<file path="config.mk">
export PLATFORM = ihp-sg13g2
export DESIGN_NAME = debounce_scan_controller
export DESIGN_NICKNAME = d
export VERILOG_FILES = /design/src/rtl/debounce_scan_controller.sv
export SDC_FILE = /design/constraint.sdc
export NUM_CORES = 1
export LEC_CHECK = 0
export BUFFER_PORTS_ARGS = -buffer_cell sg13g2_buf_2
export CAP_MARGIN = 40
export CELL_PAD_IN_SITES_DETAIL_PLACEMENT = 0
export CELL_PAD_IN_SITES_GLOBAL_PLACEMENT = 1
export CORE_MARGIN = 22
export CORE_UTILIZATION = 46
export DETAILED_ROUTE_END_ITERATION = 10
export PLACE_DENSITY_LB_ADDON = 0.1
export SYNTH_ARGS = -nofsm -noshare
export SYNTH_HDL_FRONTEND = slang
export SYNTH_SLANG_ARGS = --single-unit
</file>
<file path="constraint.sdc">
create_clock -name IN_CLOCK -period 1.61 [get_ports IN_CLOCK]
set_input_delay 0.322 -clock IN_CLOCK [delete_from_list [all_inputs] [get_ports IN_CLOCK]]
set_output_delay 0.322 -clock IN_CLOCK [all_outputs]
set_load 0.05 [all_outputs]
</file>
<file path="src/rtl/debounce_scan_controller.sv">
// Time-multiplexed debouncer: a prescaler tick starts a one-channel-per-clock scan through a
// shared compare/increment datapath; debounced edges are queued in a show-ahead event FIFO.
module debounce_scan_controller #(
    parameter int unsigned NUM_CHANNELS        = 4,
    parameter int unsigned SAMPLE_PERIOD_CLKS  = 50000,
    parameter int unsigned STABLE_SAMPLES_RISE = 8,
    parameter int unsigned STABLE_SAMPLES_FALL = 6,
    parameter int unsigned FIFO_DEPTH          = 4
) (
    input  logic                              IN_CLOCK,
    input  logic                              IN_RESET_N,
    input  logic [NUM_CHANNELS-1:0]           IN_SIGNALS,
    input  logic                              IN_ENABLE,
    output logic [NUM_CHANNELS-1:0]           OUT_DEBOUNCE_SIGNALS,
    output logic                              OUT_EVENT_VALID,
    output logic [$clog2(NUM_CHANNELS)-1:0]   OUT_EVENT_CHANNEL,
    output logic                              OUT_EVENT_RISE,
    input  logic                              IN_EVENT_READY,
    output logic                              OUT_EVENT_OVERFLOW,
    input  logic                              IN_OVERFLOW_CLEAR
);

    localparam int unsigned CH_W       = $clog2(NUM_CHANNELS);
    localparam int unsigned MAX_STABLE = (STABLE_SAMPLES_RISE > STABLE_SAMPLES_FALL) ?
                                         STABLE_SAMPLES_RISE : STABLE_SAMPLES_FALL;
    localparam int unsigned CNT_W      = $clog2(MAX_STABLE) + 1;
    localparam int unsigned PRE_W      = $clog2(SAMPLE_PERIOD_CLKS);
    localparam int unsigned PTR_W      = $clog2(FIFO_DEPTH);
    localparam int unsigned FCNT_W     = PTR_W + 1;

    // Parameter sanity checks at elaboration
    if (NUM_CHANNELS < 2) begin : g_chk_channels
        $error("NUM_CHANNELS must be >= 2");
    end
    if (SAMPLE_PERIOD_CLKS <= NUM_CHANNELS + 1) begin : g_chk_period
        $error("SAMPLE_PERIOD_CLKS must exceed NUM_CHANNELS+1 so scans never overlap");
    end
    if (STABLE_SAMPLES_RISE < 1 || STABLE_SAMPLES_FALL < 1) begin : g_chk_stable
        $error("STABLE_SAMPLES_RISE/FALL must be >= 1");
    end
    if (FIFO_DEPTH < 2 || (FIFO_DEPTH & (FIFO_DEPTH - 1)) != 0) begin : g_chk_depth
        $error("FIFO_DEPTH must be a power of two >= 2");
    end

    typedef enum logic [0:0] {
        ST_IDLE = 1'b0,
        ST_SCAN = 1'b1
    } state_t;

    typedef struct packed {
        logic [CH_W-1:0] channel;
        logic            rise;
    } event_t;

    logic [NUM_CHANNELS-1:0] sync1_q;
    logic [NUM_CHANNELS-1:0] sync2_q;
    logic [PRE_W-1:0]        pre_q;
    logic                    tick_c;

    state_t                  state_q;
    logic [CH_W-1:0]         idx_q;
    logic [NUM_CHANNELS-1:0] sample_q;
    logic [NUM_CHANNELS-1:0] deb_q;
    logic [CNT_W-1:0]        cnt_q [NUM_CHANNELS];

    logic                    cur_smp_c;
    logic                    cur_deb_c;
    logic [CNT_W-1:0]        cnt_inc_c;
    logic [CNT_W-1:0]        thresh_c;
    logic                    push_c;
    event_t                  push_ev_c;

    event_t                  mem_q [FIFO_DEPTH];
    logic [PTR_W-1:0]        wr_ptr_q;
    logic [PTR_W-1:0]        rd_ptr_q;
    logic [FCNT_W-1:0]       count_q;
    logic                    valid_q;
    event_t                  head_q;
    logic                    ovf_q;

    logic                    pop_c;
    logic                    full_c;
    logic                    push_ok_c;
    logic                    ovf_set_c;
    logic [FCNT_W-1:0]       remain_c;
    logic [FCNT_W-1:0]       count_next_c;
    logic [PTR_W-1:0]        rd_next_c;
    event_t                  head_next_c;

    // Two-flop synchroniser for the raw contacts
    always_ff @(posedge IN_CLOCK or negedge IN_RESET_N) begin
        if (!IN_RESET_N) begin
            sync1_q <= '0;
            sync2_q <= '0;
        end else begin
            sync1_q <= IN_SIGNALS;
            sync2_q <= sync1_q;
        end
    end

    assign tick_c = IN_ENABLE && (pre_q == PRE_W'(SAMPLE_PERIOD_CLKS - 1));

    always_ff @(posedge IN_CLOCK or negedge IN_RESET_N) begin
        if (!IN_RESET_N) begin
            pre_q <= '0;
        end else if (!IN_ENABLE || tick_c) begin
            pre_q <= '0;
        end else begin
            pre_q <= pre_q + PRE_W'(1);
        end
    end

    // Shared per-channel compare/increment datapath
    always_comb begin
        cur_smp_c         = sample_q[idx_q];
        cur_deb_c         = deb_q[idx_q];
        cnt_inc_c         = cnt_q[idx_q] + CNT_W'(1);
        thresh_c          = cur_smp_c ? CNT_W'(STABLE_SAMPLES_RISE) : CNT_W'(STABLE_SAMPLES_FALL);
        push_c            = (state_q == ST_SCAN) && (cur_smp_c != cur_deb_c) && (cnt_inc_c == thresh_c);
        push_ev_c.channel = idx_q;
        push_ev_c.rise    = cur_smp_c;
    end

    // Scan FSM; ignores IN_ENABLE once started so a scan always completes
    always_ff @(posedge IN_CLOCK or negedge IN_RESET_N) begin
        if (!IN_RESET_N) begin
            state_q  <= ST_IDLE;
            idx_q    <= '0;
            sample_q <= '0;
            deb_q    <= '0;
            for (int unsigned i = 0; i < NUM_CHANNELS; i++) begin
                cnt_q[i] <= '0;
            end
        end else begin
            case (state_q)
                ST_IDLE: begin
                    if (tick_c) begin
                        sample_q <= sync2_q;
                        idx_q    <= '0;
                        state_q  <= ST_SCAN;
                    end
                end
                ST_SCAN: begin
                    if (cur_smp_c == cur_deb_c) begin
                        cnt_q[idx_q] <= '0;
                    end else if (cnt_inc_c == thresh_c) begin
                        deb_q[idx_q] <= cur_smp_c;
                        cnt_q[idx_q] <= '0;
                    end else begin
                        cnt_q[idx_q] <= cnt_inc_c;
                    end
                    if (idx_q == CH_W'(NUM_CHANNELS - 1)) begin
                        state_q <= ST_IDLE;
                    end else begin
                        idx_q <= idx_q + CH_W'(1);
                    end
                end
                default: state_q <= ST_IDLE;
            endcase
        end
    end

    // FIFO control; the head is pre-computed so the output fields come straight from flops
    always_comb begin
        pop_c        = valid_q && IN_EVENT_READY;
        full_c       = (count_q == FCNT_W'(FIFO_DEPTH));
        push_ok_c    = push_c && (!full_c || pop_c);
        ovf_set_c    = push_c && full_c && !pop_c;
        remain_c     = count_q - FCNT_W'(pop_c);
        count_next_c = remain_c + FCNT_W'(push_ok_c);
        rd_next_c    = rd_ptr_q + PTR_W'(pop_c);
        head_next_c  = (remain_c == '0) ? push_ev_c : mem_q[rd_next_c];
    end

    always_ff @(posedge IN_CLOCK) begin
        if (push_ok_c) begin
            mem_q[wr_ptr_q] <= push_ev_c;
        end
    end

    always_ff @(posedge IN_CLOCK or negedge IN_RESET_N) begin
        if (!IN_RESET_N) begin
            wr_ptr_q <= '0;
            rd_ptr_q <= '0;
            count_q  <= '0;
            valid_q  <= 1'b0;
            head_q   <= '0;
            ovf_q    <= 1'b0;
        end else begin
            if (push_ok_c) begin
                wr_ptr_q <= wr_ptr_q + PTR_W'(1);
            end
            rd_ptr_q <= rd_next_c;
            count_q  <= count_next_c;
            valid_q  <= (count_next_c != '0);
            if (count_next_c != '0) begin
                head_q <= head_next_c;
            end
            if (ovf_set_c) begin
                ovf_q <= 1'b1;
            end else if (IN_OVERFLOW_CLEAR) begin
                ovf_q <= 1'b0;
            end
        end
    end

    assign OUT_DEBOUNCE_SIGNALS = deb_q;
    assign OUT_EVENT_VALID      = valid_q;
    assign OUT_EVENT_CHANNEL    = head_q.channel;
    assign OUT_EVENT_RISE       = head_q.rise;
    assign OUT_EVENT_OVERFLOW   = ovf_q;

endmodule

</file>
==> Word-level counts from Yosys, hierarchy flattened <==
Memories as Yosys holds them, arrays and structs flattened.
Index checks and enable logic that the tools add are counted.
{ "totals": {"wordCells": 91, "regBits": 63, "ramBits": 12, "mem_count": 1, "in_bits": 9} }
{ "op_classes": {"mux": 28, "n_eq_ne": 8, "n_reduce_logical": 20, "addsub": 7, "magnitude_cmp": 4, "bitwise_logic": 5} }
{ "mem_list": {"columns": ["memory", "depth", "width", "rd", "rd_clocked_by_memory_dff", "write_ports", "line", "rtl"], "rows": [
  ["mem_q", 4, 3, 1, 0, 1, "73", "event_t mem_q [FIFO_DEPTH];"]
]} }
{ "ops": {"columns": ["operator", "count"], "rows": [
  ["$mux W16", 3],
  ["$add A16 B1 Y16 const B", 1],
  ["$and A16 B16 Y16", 1],
  ["$bwmux W16", 1],
  ["$eq A16 B16 Y1 const B", 1],
  ["$mux W4", 4],
  ["$not A16 Y16", 1],
  ["$logic_and A1 B1 Y1", 9],
  ["$mux W1", 9],
  ["$bmux W4 S2", 1],
  ["$demux W4 S2", 1],
  ["$add A2 B1 Y2 const B", 2],
  ["$add A4 B1 Y4 const B", 1],
  ["$bmux W1 S2", 2],
  ["$bwmux W4", 1],
  ["$eq A4 B4 Y1", 1],
  ["$mux W2", 2],
  ["$ne A2 B2 Y1 const B", 2],
  ["$pmux W2 S2", 1],
  ["$reduce_and A2 Y1", 2],
  ["$add A3 B1 Y3", 1],
  ["$eq A3 B3 Y1 const B", 1],
  ["$ge A3 B3 Y1 const B", 1],
  ["$logic_not A1 Y1", 3],
  ["other kinds (18)", 20]
]} }

==> Longest topological paths before layout <==
Gate-level depths: netlist of run 1.
{ "logic_depth": {"ltp_word": 10, "ltp_mapped": 8} }

==> Worst setup path before layout of run 1 <==
No wires, ideal clock.
{ "synth_timing": {"path_type": "register to register", "startpoint": "register deb_q[1] (netlist: OUT_DEBOUNCE_SIGNALS[1])", "endpoint": "memory mem_q[0][1] (netlist name)", "n_path_buf": 1, "t_required_ns": 1.488, "synth_period_minus_slack_ns": 1.572, "t_arrival_ns": 1.449, "stages_incl_launch_ff": 7, "slack_ns": 0.038, "cell_sequence": "dfrbpq_1 > mux4_1 > xnor2_1 > or4_1 > buf_2 > nor4_2 > mux2_1"} }
{ "synth_between": {"elab_chain_len": 8} }
{ "synth_rtl": {"columns": ["element", "line", "rtl"], "rows": [
  ["from (decl)", "63", "logic [NUM_CHANNELS-1:0] deb_q;"],
  ["from (signal, indexed assignment)", "147", "deb_q[idx_q] <= cur_smp_c;"],
  ["$bmux W1 S2", "116", "cur_deb_c = deb_q[idx_q];"],
  ["$mux W1 (implied by the code)", "116", null],
  ["$ne A1 B1 Y1", "119", "push_c = (state_q == ST_SCAN) && (cur_smp_c != cur_deb_c) && (cnt_inc_c == thresh_c);"],
  ["$logic_and A1 B1 Y1 (2 in a row)", "119", null],
  ["$logic_and A1 B1 Y1", "167", "push_ok_c = push_c && (!full_c || pop_c);"],
  ["$mux W1", "176", "if (push_ok_c) begin"],
  ["$mux W1 (implied by the code)", "177", "mem_q[wr_ptr_q] <= push_ev_c;"],
  ["to (decl)", "73", null]
]} }
No other way between the ends. The select of a mux whose other input is x is not followed.

==> Worst setup path in the final report of run 1 <==
{ "layout_timing": {"startpoint": "register idx_q[1]", "endpoint": "register count_q[2]"} }
{ "layout_between": {"elab_chain_len": 9, "word_cells_on_any_way": 16} }
{ "layout_rtl": {"columns": ["element", "line", "rtl"], "rows": [
  ["from (decl)", "61", "logic [CH_W-1:0] idx_q;"],
  ["from (signal assigned)", "155", "idx_q <= idx_q + CH_W'(1);"],
  ["$not A2 Y3 (implied by the code)", "117", "cnt_inc_c = cnt_q[idx_q] + CNT_W'(1);"],
  ["$bmux W4 S2", "117", null],
  ["$mux W4 (implied by the code) (2 in a row)", "117", null],
  ["$add A4 B1 Y4", "117", null],
  ["$eq A4 B4 Y1", "119", null],
  ["$logic_and A1 B1 Y1 (*)", "119", null],
  ["$logic_and A1 B1 Y1 (*)", "167", null],
  ["$add A3 B1 Y3 (*)", "170", "count_next_c = remain_c + FCNT_W'(push_ok_c);"],
  ["named net count_next_c[2]", "86", "logic [FCNT_W-1:0] count_next_c;"],
  ["to (signal assigned)", "194", "count_q <= count_next_c;"],
  ["to (decl)", "76", "logic [FCNT_W-1:0] count_q;"]
]} }
The timed path passes the listed nets; every way through them passes the cells marked *. The select of a mux whose other input is x is not followed.
A chain may end at the register's enable or synchronous reset.

==> reports/metrics.cfg, run 1 <==
[timing]
finalCritPeriodShare_pct=95.06
relSlewSlack_pct=89.53
skew_ns=0.003441
hold_viol_final=0
max_clock_freq_mhz=653.4
min_period_ns=1.531
drv_fanout=1
tightest_slew_ns=0.2626
slew_violations=0
fin_tns_setup_ns=0
rsz0062_at_grt=no
finalSetupViolations=0

[grt]
grt_max_degree=17
grt_pass1_wl_um=14420
antenna_found_initial=0
grt_pass1_vias=2312
grt_use_total_pct=4.952
grt_remaining_overflow=0

[detailed_routing]
drt_iter0_drc=50
ant_nets=0
wl_per_cell_um=24.74
routed_wl_um=8831
vias_per_cell=6.056
first_pass_iters=4
vias=2162
drcViolationCount=0

[final_layout]
fillerInstances=720
diodes=0
syn_to_final_growth_pct=13.36
drive_gt1_share_pct=12.89
final_core_util_pct=54.01
final_nets=363

[critical_path]
critical_path_arrival_ns=1.74
path_buf_inv=2
crit_chain=buf_4 > mux4_1 > xor2_1 > or4_1 > buf_1 > mux2_1 > xor2_1
rrSetupSlack_ns=0.08
startpoint_type=flip-flop
cpPeakStageDelay_ns=0.25
crit_fanout=6
crit_path_end_kind=flip-flop
path_delay_family=multiplexers
slowest_stage=mux4_1
crit_type=flip-flop to flip-flop
crit_top_cell=xor2_1
cp.required_ns=1.82

[clocking]
cts_htree_levels=4
cts-root-buf=buf_4
cts.clk_slew.worst_paths_ns=0.03
cts_tree=done
clk_latency_ns=0.33
cts_buffers=17
cts.sinks=75
clockBufferDepth=2

[yosys]
syn_area_um2=6301
synth_cell_types=31
synth-seq-area-share_pct=58.31
synth-seq-cells=75
avgSynthCellArea_um2=22.59
synth_cells=279
ys.flop_type=dfrbpq_1
synth_warnings=1

[power]
p_int_mw=3.674
leakagePower_nw=417.2
p_sw_share_pct=16.57
seqPwrFrac_pct=61.1
p_sw_mw=0.7299
p_comb_share_pct=10.7
pwr_density_cell_nw_per_um2=616.6
clkPwrFrac_pct=28.2
ir_drop_v=0.008654

[die]
die-area_um2=25930
nWellTaps=0
io_pins=18
start_util_pct=47.64
coreArea_um2=13230
fp-row-count=30
die_w_um=161.0
die_h_um=161.0

[run_status]
status=finished with violations
violations=fanout limit

[worst_hold_path]
hp-class=input pin to flip-flop

[place]
place_congestion=0.4959
io_buffers=17
dpl.hpwl_um=6620

[job]
cap_violations=0

## cell usage in the layout, fill, tap and decap left out, types with 10 or more instances in the layout
| cell | instances |
|---|---|
| mux2_1 | 38 |
| nand2_1 | 20 |
| dfrbpq_1 | 74 |
| nand3_1 | 10 |
| nand2b_1 | 11 |
| nor2_1 | 23 |
| xor2_1 | 19 |
| inv_1 | 10 |
| tiehi | 12 |
| buf_2 | 22 |
| buf_1 | 33 |
| buf_8 | 17 |
## cell families (layout without fill, tap and decap cells)
| group | after synthesis | after routing | share of synthesized area, % |
|---|---|---|---|
| buffers and inverters | 17 | 84 | 2.591 |
| AO/OA/AOI/OAI | 16 | 16 | 2.534 |
| AND/OR/NAND/NOR | 97 | 97 | 14.08 |
| XOR/XNOR | 26 | 26 | 5.989 |
| flip-flops | 75 | 75 | 58.31 |
| other | 1 | 12 | 0.1152 |
| multiplexers | 47 | 47 | 16.38 |
## worst reg2reg max path, stage delays in order (launching register included)
cell      delay [ns]
dfrbpq_2        0.22
buf_4           0.14
mux4_1          0.25
xor2_1          0.14
or4_1           0.25
buf_1           0.15
mux2_1          0.17
xor2_1          0.09
## path summary, 6_finish.rpt
kind / end / cells after the start / startpoint
max reg2reg: count_q[2] / 7 / idx_q[1]
max in group asynchronous: cnt_q[2] / 3 / IN_RESET_N
min: sync1_q[3] / 1 / IN_SIGNALS[3]
max: count_q[2] / 7 / idx_q[1]
min in group asynchronous: sync1_q[2] / 1 / IN_RESET_N
min reg2reg: sync2_q[0] / 0 / sync1_q[0]
## state kept, by name (all words and copies together) (netlist names), 3 cells and up
signal and flops:
OUT_DEBOUNCE_SIGNALS 4, cnt_q 16, count_q 3, mem_q 12, pre_q 16, sample_q 4, sync1_q 4, sync2_q 4
## per-stage QoR
stage               cells  area, um^2  setup slack [ns]  power [mW]  hold slack (ns)
floorplan             290        6381           0.03849       3.079           0.1836
global route          357        7143          0.004801       4.554          0.03677
global placement      330        6675           0.02059       3.191           0.1845
detailed placement    330        6675          -0.03098       3.191           0.1865
finish                357        7143           0.07949       4.405          0.07610
CTS                   354        7118           0.01775       4.441          0.06099
## power by group through the flow
| stage | sequential, mW | combinational (mW) | clock, mW |
|---|---|---|---|
| 2_1_floorplan | 2.74 | 0.341 | 0 |
| 3_3_place_gp | 2.72 | 0.473 | 0 |
| 3_5_place_dp | 2.72 | 0.471 | 0 |
| 4_1_cts | 2.69 | 0.476 | 1.27 |
| 5_1_grt | 2.70 | 0.508 | 1.34 |
| 6_report | 2.69 | 0.471 | 1.24 |
## what timing repair did
item | CTS | global route
hold buffers | 0 | 0
endpoints found under the setup margin | 15 | 22
pin swaps | 2 | 0
setup buffers | 2 | 3
gates resized for setup | 1 | 2
## cell type report
cell class	instances	area, um^2	area share (%)
Inverter	5	27.22	0.3810
Timing Repair Buffer	57	477.2	6.680
Sequential cell	75	3676	51.46
Multi-Input combinational cell	186	2457	34.39
Clock inverter	5	27.22	0.3810
Tie cell	12	87.09	1.219
Clock buffer	17	391.9	5.486
## metal layers
layer | share of wire [%] | wire [um] | up-vias | GRT usage (%)
Metal5 | 0 | 0 | - | 0
Metal4 | 2.0 | 180 | 0 | 0
Metal3 | 47 | 4174 | 19 | 8.173
Metal2 | 51 | 4476 | 967 | 12.08
Metal1 | - | - | 1176 | -
## cells in the mapped netlist, drive strengths merged (7+ instances only)
| cell type | instances | area [um^2] |
|---|---|---|
| buf | 12 | 136.1 |
| mux2 | 38 | 689.5 |
| nand2 | 20 | 145.2 |
| nor2 | 23 | 166.9 |
| nand3 | 10 | 90.72 |
| xnor2 | 7 | 101.6 |
| mux4 | 9 | 342.9 |
| xor2 | 19 | 275.8 |
| nand2b | 11 | 99.79 |
| dfrbpq | 75 | 3674 |
| and2 | 7 | 63.50 |
(Power assumes the default switching activity.)
==> inputs of run 2 (changes only) <==
--- a/config.mk
+++ b/config.mk
@@ -5,13 +5,14 @@
 export SDC_FILE = /design/constraint.sdc
 export NUM_CORES = 1
 export LEC_CHECK = 0
-export BUFFER_PORTS_ARGS = -buffer_cell sg13g2_buf_2
 export CAP_MARGIN = 40
 export CELL_PAD_IN_SITES_DETAIL_PLACEMENT = 0
 export CELL_PAD_IN_SITES_GLOBAL_PLACEMENT = 1
 export CORE_MARGIN = 22
-export CORE_UTILIZATION = 46
+export CORE_UTILIZATION = 47
 export DETAILED_ROUTE_END_ITERATION = 10
+export DONT_BUFFER_PORTS = 1
+export HOLD_SLACK_MARGIN = 0.1
 export PLACE_DENSITY_LB_ADDON = 0.1
 export SYNTH_ARGS = -nofsm -noshare
 export SYNTH_HDL_FRONTEND = slang
==> constraint.sdc (replaced) <==
create_clock -name IN_CLOCK -period 1.4 [get_ports IN_CLOCK]
set_input_delay 0.28 -clock IN_CLOCK [delete_from_list [all_inputs] [get_ports IN_CLOCK]]
set_output_delay 0.28 -clock IN_CLOCK [all_outputs]
set_load 0.05 [all_outputs]
==> run 2 against run 1 <==
Compared with the run above: the flow finishes with violations (fanout limit, setup timing); register-to-register slack got worse by 0.18 ns; maximum frequency up 1.9%; sequential share of layout area is 1.9 points lower; clock skew up 0.0036 ns; critical endpoint is now mem_q[1][0].
==> reports/metrics.cfg, run 2 (synthesized netlist as in run 1, its figures left out) <==
[timing]
slew_violations=0  ; unchanged
drv_fanout=2  ; was 1
relSlewSlack_pct=89.85  ; was 89.53%
max_clock_freq_mhz=665.6  ; was 653.4 MHz
min_period_ns=1.502  ; was 1.531 ns
fin_ws_ns=-0.1024  ; was 0.07949 ns
tightest_slew_ns=0.2545  ; was 0.2626 ns
rsz0062_at_grt=yes  ; was no
skew_ns=0.007039  ; was 0.003441 ns
fin_tns_setup_ns=-1.444  ; was 0 ns
hold_viol_final=0  ; unchanged
finalCritPeriodShare_pct=107.3  ; was 95.06%
finalSetupViolations=24  ; was 0

[critical_path]
startpoint_type=flip-flop  ; unchanged
crit_path_end_kind=flip-flop  ; unchanged
reg2reg_to=mem_q[1][0]  ; was count_q[2]
rr_worst_depth=7  ; unchanged
cp.required_ns=1.61  ; was 1.82 ns
critical_path_arrival_ns=1.72  ; was 1.74 ns
crit_fanout=4  ; was 6
startpoint=idx_q[1]  ; unchanged
rrSetupSlack_ns=-0.10  ; was 0.08 ns
crit_type=flip-flop to flip-flop  ; unchanged
worstReg2RegStart=idx_q[1]  ; unchanged

[final_layout]
multiInputGateArea_um2=2497  ; was 2457 um^2
fillerInstances=675  ; was 720
layout_common_cells=70 x dfrbpq_1, 45 x buf_1, 37 x mux2_1, 22 x nor2_1  ; was 74 x dfrbpq_1, 38 x mux2_1, 33 x buf_1, 23 x nor2_1, 22 x buf_2
drive_gt1_share_pct=15.09  ; was 12.89%
seq_area_um2=3683  ; was 3676 um^2
final_nets=367  ; was 363
diodes=0  ; unchanged
layout_commonest_cell=dfrbpq_1  ; unchanged
reg_top3=cnt_q: 16 flops, pre_q: 16 flops, mem_q: 12 flops  ; unchanged
syn_to_final_growth_pct=17.85  ; was 13.36%

[clocking]
cts_tree=done  ; unchanged
cts_htree_levels=4  ; unchanged
cts.clk_slew.worst_paths_ns=0.03  ; about the same
clockBufferDepth=2  ; unchanged
cts-root-buf=buf_4  ; unchanged
cts_buffers=17  ; unchanged
clk_latency_ns=0.33  ; about the same
cts.sinks=75  ; unchanged

[detailed_routing]
vias=2188  ; was 2162
routed_wl_um=9126  ; was 8831 um
wl_metal3_um=4068  ; was 4174 um
drcViolationCount=0  ; unchanged
ant_nets=0  ; unchanged
first_pass_iters=4  ; unchanged
vias_per_cell=5.898  ; was 6.056
drt_iter0_drc=117  ; was 50
metal2_length_um=5011  ; was 4476 um
wl_per_cell_um=24.60  ; was 24.74 um
highest_layer=Metal4  ; unchanged
wl_metal4_um=46  ; was 180 um

[die]
die-area_um2=25530  ; was 25930 um^2
die_h_um=159.8  ; was 161.0 um
start_util_pct=48.04  ; was 47.64%
fp-row-count=30  ; unchanged
io_pins=18  ; unchanged
coreArea_um2=13120  ; was 13230 um^2
die_w_um=159.8  ; was 161.0 um
nWellTaps=0  ; unchanged

[worst_hold_path]
hp-class=input pin to flip-flop  ; unchanged
worstHoldStart=IN_ENABLE  ; was IN_SIGNALS[3]
hold_depth=3  ; was 1
worstHoldEndpoint=pre_q[8]  ; was sync1_q[3]

[power]
p_total_mw=5.179  ; was 4.405 mW
pwr_density_cell_nw_per_um2=697.4  ; was 616.6 nW/um^2
ir_drop_v=0.009970  ; was 0.008654 V
leakagePower_nw=403.8  ; was 417.2 nW

[run_status]
status=finished with violations  ; unchanged
violations=fanout limit, setup timing  ; was fanout limit

[job]
cap_violations=0  ; unchanged

[place]
io_buffers=0  ; was 17
place_ws_ns=-0.1363  ; was -0.03098 ns
dpl.hpwl_um=6074  ; was 6620 um
place_congestion=0.4842  ; was 0.4959

[grt]
grt_max_degree=64  ; was 17
grt_use_total_pct=5.175  ; was 4.952%
antenna_found_initial=0  ; unchanged
grt_pass1_vias=2369  ; was 2312
grt_remaining_overflow=0  ; unchanged
grt_pass1_wl_um=14940  ; was 14420 um

run 2: changes by cell type in the layout (fill, tap and decap cells not counted), moves of 4 or more:
cell	change
buf_1	+12
buf_2	-11
buf_4	+4
dfrbpq_1	-4
dfrbpq_2	+4
dlygate4sd3_1	+6
nand2_1	-5
nand2_2	+5
run 2: worst max-delay path: stages, from the launching register on:
cell and delay, ns:
dfrbpq_2 0.23, buf_8 0.10, mux4_1 0.24, nand2b_2 0.13, or4_1 0.26, buf_1 0.10
nor3_2 0.13, mux2_1 0.19
run 2: what timing repair did:
action | 4_1_cts | 5_1_grt
endpoints found under the hold margin | 71 | 63
setup endpoints to repair | 28 | 38
hold buffers | 6 | 1
resized for setup | 11 | 15
pin swaps | 7 | 10
setup buffers | 9 | 14
run 2: cell type report:
type                    count  area share, %
multi-input cells         186          33.62
tie cells                  12          1.173
clock buffers              27          6.255
repair buffers             61          8.624
clock inverters             5         0.3665
inverters                   5         0.3665
flip-flops and latches     75          49.60
run 2: how the worst max path moves through the flow:
| stage | to | slack, ns |
|---|---|---|
| 2_1_floorplan | mem_q[3][0] | -0.10 |
| 3_3_place_gp | count_q[1] | -0.08 |
| 3_5_place_dp | count_q[2] | -0.14 |
| 4_1_cts | count_q[1] | -0.09 |
| 5_1_grt | OUT_EVENT_CHANNEL[0] | -0.18 |
| 6_report | mem_q[1][0] | -0.10 |
run 2: power by group:
part	total [mW]	internal, mW	switching (mW)
clock	1.55	0.951	0.597
combinational	0.522	0.313	0.208
sequential	3.11	3.04	0.0720
total	5.18	4.30	0.877
run 2: routing by layer:
metal / global-route usage (%) / vias to the layer above
Metal4: 0 / 0
Metal2: 12.61 / 976
Metal5: 0 / -
Metal1: - / 1200
Metal3: 8.554 / 12
run 2: through the flow:
stage	hold WS, ns	utilization [%]	cell area (um^2)	std cells
4_1_cts	0.05235	55.45	7274	363
3_5_place_dp	0.1859	50.07	6568	316
5_1_grt	0.1227	56.61	7426	371
2_1_floorplan	0.1836	-	6399	290
6_report	0.1872	56.61	7426	371
3_3_place_gp	0.1839	50.07	6568	316
==> inputs of run 3 (changes only) <==
--- a/config.mk
+++ b/config.mk
@@ -9,7 +9,7 @@
 export CELL_PAD_IN_SITES_DETAIL_PLACEMENT = 0
 export CELL_PAD_IN_SITES_GLOBAL_PLACEMENT = 1
 export CORE_MARGIN = 22
-export CORE_UTILIZATION = 47
+export CORE_UTILIZATION = 25
 export DETAILED_ROUTE_END_ITERATION = 10
 export DONT_BUFFER_PORTS = 1
 export HOLD_SLACK_MARGIN = 0.1
==> run 3 against run 2 <==
Compared with the run above: the flow still finishes with violations (fanout limit, setup timing); utilization decreased by 25 points; power increased by 20%; maximum frequency decreased by 0.88%; sequential power about the same; sequential cell count unchanged; worst setup slack got worse by 0.013 ns.
==> reports/metrics.cfg, run 3 (synthesized netlist as in run 1, its figures left out) <==
[grt]
grt_max_degree=56  ; was 64
grt_remaining_overflow=0  ; unchanged
grt_pass1_vias=2507  ; was 2369
grt_use_total_pct=3.738  ; was 5.175%
grt_pass1_wl_um=16920  ; was 14940 um
antenna_found_initial=0  ; unchanged

[final_layout]
diodes=0  ; unchanged
layout_common_cells=70 x dfrbpq_1, 46 x buf_1, 37 x mux2_1, 21 x nor2_1, 19 x xor2_1  ; was 70 x dfrbpq_1, 45 x buf_1, 37 x mux2_1, 22 x nor2_1
fin_cells=374  ; was 371
syn_to_final_growth_pct=24.53  ; was 17.85%
layout_commonest_cell=dfrbpq_1  ; unchanged
fin_area_um2=7847  ; was 7426 um^2
drive_gt1_share_pct=14.44  ; was 15.09%
reg_top3=cnt_q: 16 flops, pre_q: 16 flops, mem_q: 12 flops  ; unchanged
final_nets=370  ; was 367

[detailed_routing]
vias=2227  ; was 2188
ant_nets=0  ; unchanged
routed_wl_um=10720  ; was 9126 um
drcViolationCount=0  ; unchanged
wl_per_cell_um=28.67  ; was 24.60 um
vias_per_cell=5.955  ; was 5.898
first_pass_iters=4  ; unchanged
drt_iter0_drc=78  ; was 117

[timing]
finalCritPeriodShare_pct=108.3  ; was 107.3%
skew_ns=0.008759  ; was 0.007039 ns
relSlewSlack_pct=88.09  ; was 89.85%
fin_ws_ns=-0.1156  ; was -0.1024 ns
drv_fanout=2  ; unchanged
slew_violations=0  ; unchanged
min_period_ns=1.516  ; was 1.502 ns
hold_viol_final=0  ; unchanged
max_clock_freq_mhz=659.8  ; was 665.6 MHz
finalSetupViolations=26  ; was 24
rsz0062_at_grt=yes  ; unchanged
tightest_slew_ns=0.2986  ; was 0.2545 ns

[critical_path]
cpPeakStageDelay_ns=0.25  ; was 0.26 ns
startpoint_type=flip-flop  ; unchanged
crit_type=flip-flop to flip-flop  ; unchanged
crit_path_end_kind=flip-flop  ; unchanged
cp.required_ns=1.58  ; was 1.61 ns
path_buf_inv=3  ; was 2
critical_path_arrival_ns=1.70  ; was 1.72 ns
path_delay_family=simple AND/OR/NAND/NOR gates  ; unchanged
slowest_stage=dfrbpq_2  ; was or4_1
crit_chain=buf_8 > mux4_1 > nand2b_1 > or4_1 > buf_1 > nor4_2 > buf_2 > mux2_1  ; was buf_8 > mux4_1 > nand2b_2 > or4_1 > buf_1 > nor3_2 > mux2_1
crit_fanout=5  ; was 4

[power]
p_total_mw=6.215  ; was 5.179 mW
ir_drop_v=0.01285  ; was 0.009970 V
leakagePower_nw=1094  ; was 403.8 nW
pwr_density_cell_nw_per_um2=792.0  ; was 697.4 nW/um^2

[die]
die-area_um2=41110  ; was 25530 um^2
io_pins=18  ; unchanged
die_w_um=202.8  ; was 159.8 um
coreArea_um2=24550  ; was 13120 um^2
fp-row-count=41  ; was 30
nWellTaps=0  ; unchanged
die_h_um=202.8  ; was 159.8 um
start_util_pct=25.67  ; was 48.04%

[place]
place_area_um2=6628  ; was 6568 um^2
dp.cells=321  ; was 316
io_buffers=0  ; unchanged
dpl.hpwl_um=7226  ; was 6074 um
place_congestion=0.4861  ; was 0.4842

[run_status]
violations=fanout limit, setup timing  ; unchanged
status=finished with violations  ; unchanged

[worst_hold_path]
hp-class=input pin to asynchronous set/reset pin  ; was input pin to flip-flop

[clocking]
clockBufferDepth=2  ; unchanged
cts.sinks=75  ; unchanged
cts.clk_slew.worst_paths_ns=0.03  ; about the same
cts_tree=done  ; unchanged
cts_buffers=17  ; unchanged
clk_latency_ns=0.30  ; was 0.33 ns
cts_htree_levels=4  ; unchanged
cts-root-buf=buf_8  ; was buf_4

[job]
cap_violations=0  ; unchanged

## run 3: cell types whose count changed in the layout (fill, tap and decap cells not counted), sizes merged
cell         delta
buf             +1
dlygate4sd3     +2
## run 3: layer usage
metal	track usage, %	vias up	routed length [um]
Metal2	8.977	1013	5829
Metal5	0	-	0
Metal3	6.263	6	4872
Metal4	0	0	19
Metal1	-	1208	-
## run 3: final timing paths
| check | start | to | slack, ns | cells after the start |
|---|---|---|---|---|
| setup / recovery | idx_q[1] | mem_q[0][0] | -0.12 | 8 |
| hold / removal | IN_RESET_N | cnt_q[1] | 0.09 | 0 |
| setup reg to reg | idx_q[1] | mem_q[0][0] | -0.12 | 8 |
| hold reg to reg | sync1_q[1] | sync2_q[1] | 0.19 | 0 |
| max in group asynchronous | IN_RESET_N | OUT_DEBOUNCE_SIGNALS[3] | 0.66 | 2 |
| min in group IN_CLOCK | IN_OVERFLOW_CLEAR | OUT_EVENT_OVERFLOW | 0.13 | 2 |
## run 3: area by class of cell
| class | instances | area (um^2) |
|---|---|---|
| fillers | 1579 | 16700 |
| flip-flops and latches | 75 | 3683 |
| multi-input cells | 186 | 2489 |
| clock buffers | 27 | 821.9 |
| repair buffers | 64 | 705.8 |
| tie cells | 12 | 87.09 |
| inverters | 5 | 32.66 |
| clock inverters | 5 | 27.22 |
## run 3: timing repair
action / 4_1_cts / 5_1_grt
hold buffers: 6 / 2
setup buffers: 12 / 5
hold endpoints to repair: 17 / 10
pin swaps: 5 / 10
endpoints found under the setup margin: 34 / 38
gates resized for setup: 17 / 7
## run 3: metrics by stage
step	hold slack, ns	worst slack (ns)	util, %	TNS, ns
after floorplan	0.1836	-0.1035	-	-1.140
after global placement	0.1846	-0.09856	27.00	-1.704
after detailed placement	0.1858	-0.1338	27.00	-2.783
after CTS	0.1081	-0.1475	31.62	-2.602
after global routing	0.1016	-0.2024	31.97	-4.350
final	0.08753	-0.1156	31.97	-1.823
## run 3: where the power goes
part | switching (mW) | total, mW | internal, mW
Sequential | 0.0715 | 3.11 | 3.04
Combinational | 0.204 | 0.519 | 0.315
Clock | 0.780 | 2.58 | 1.80
Total | 1.06 | 6.21 | 5.16
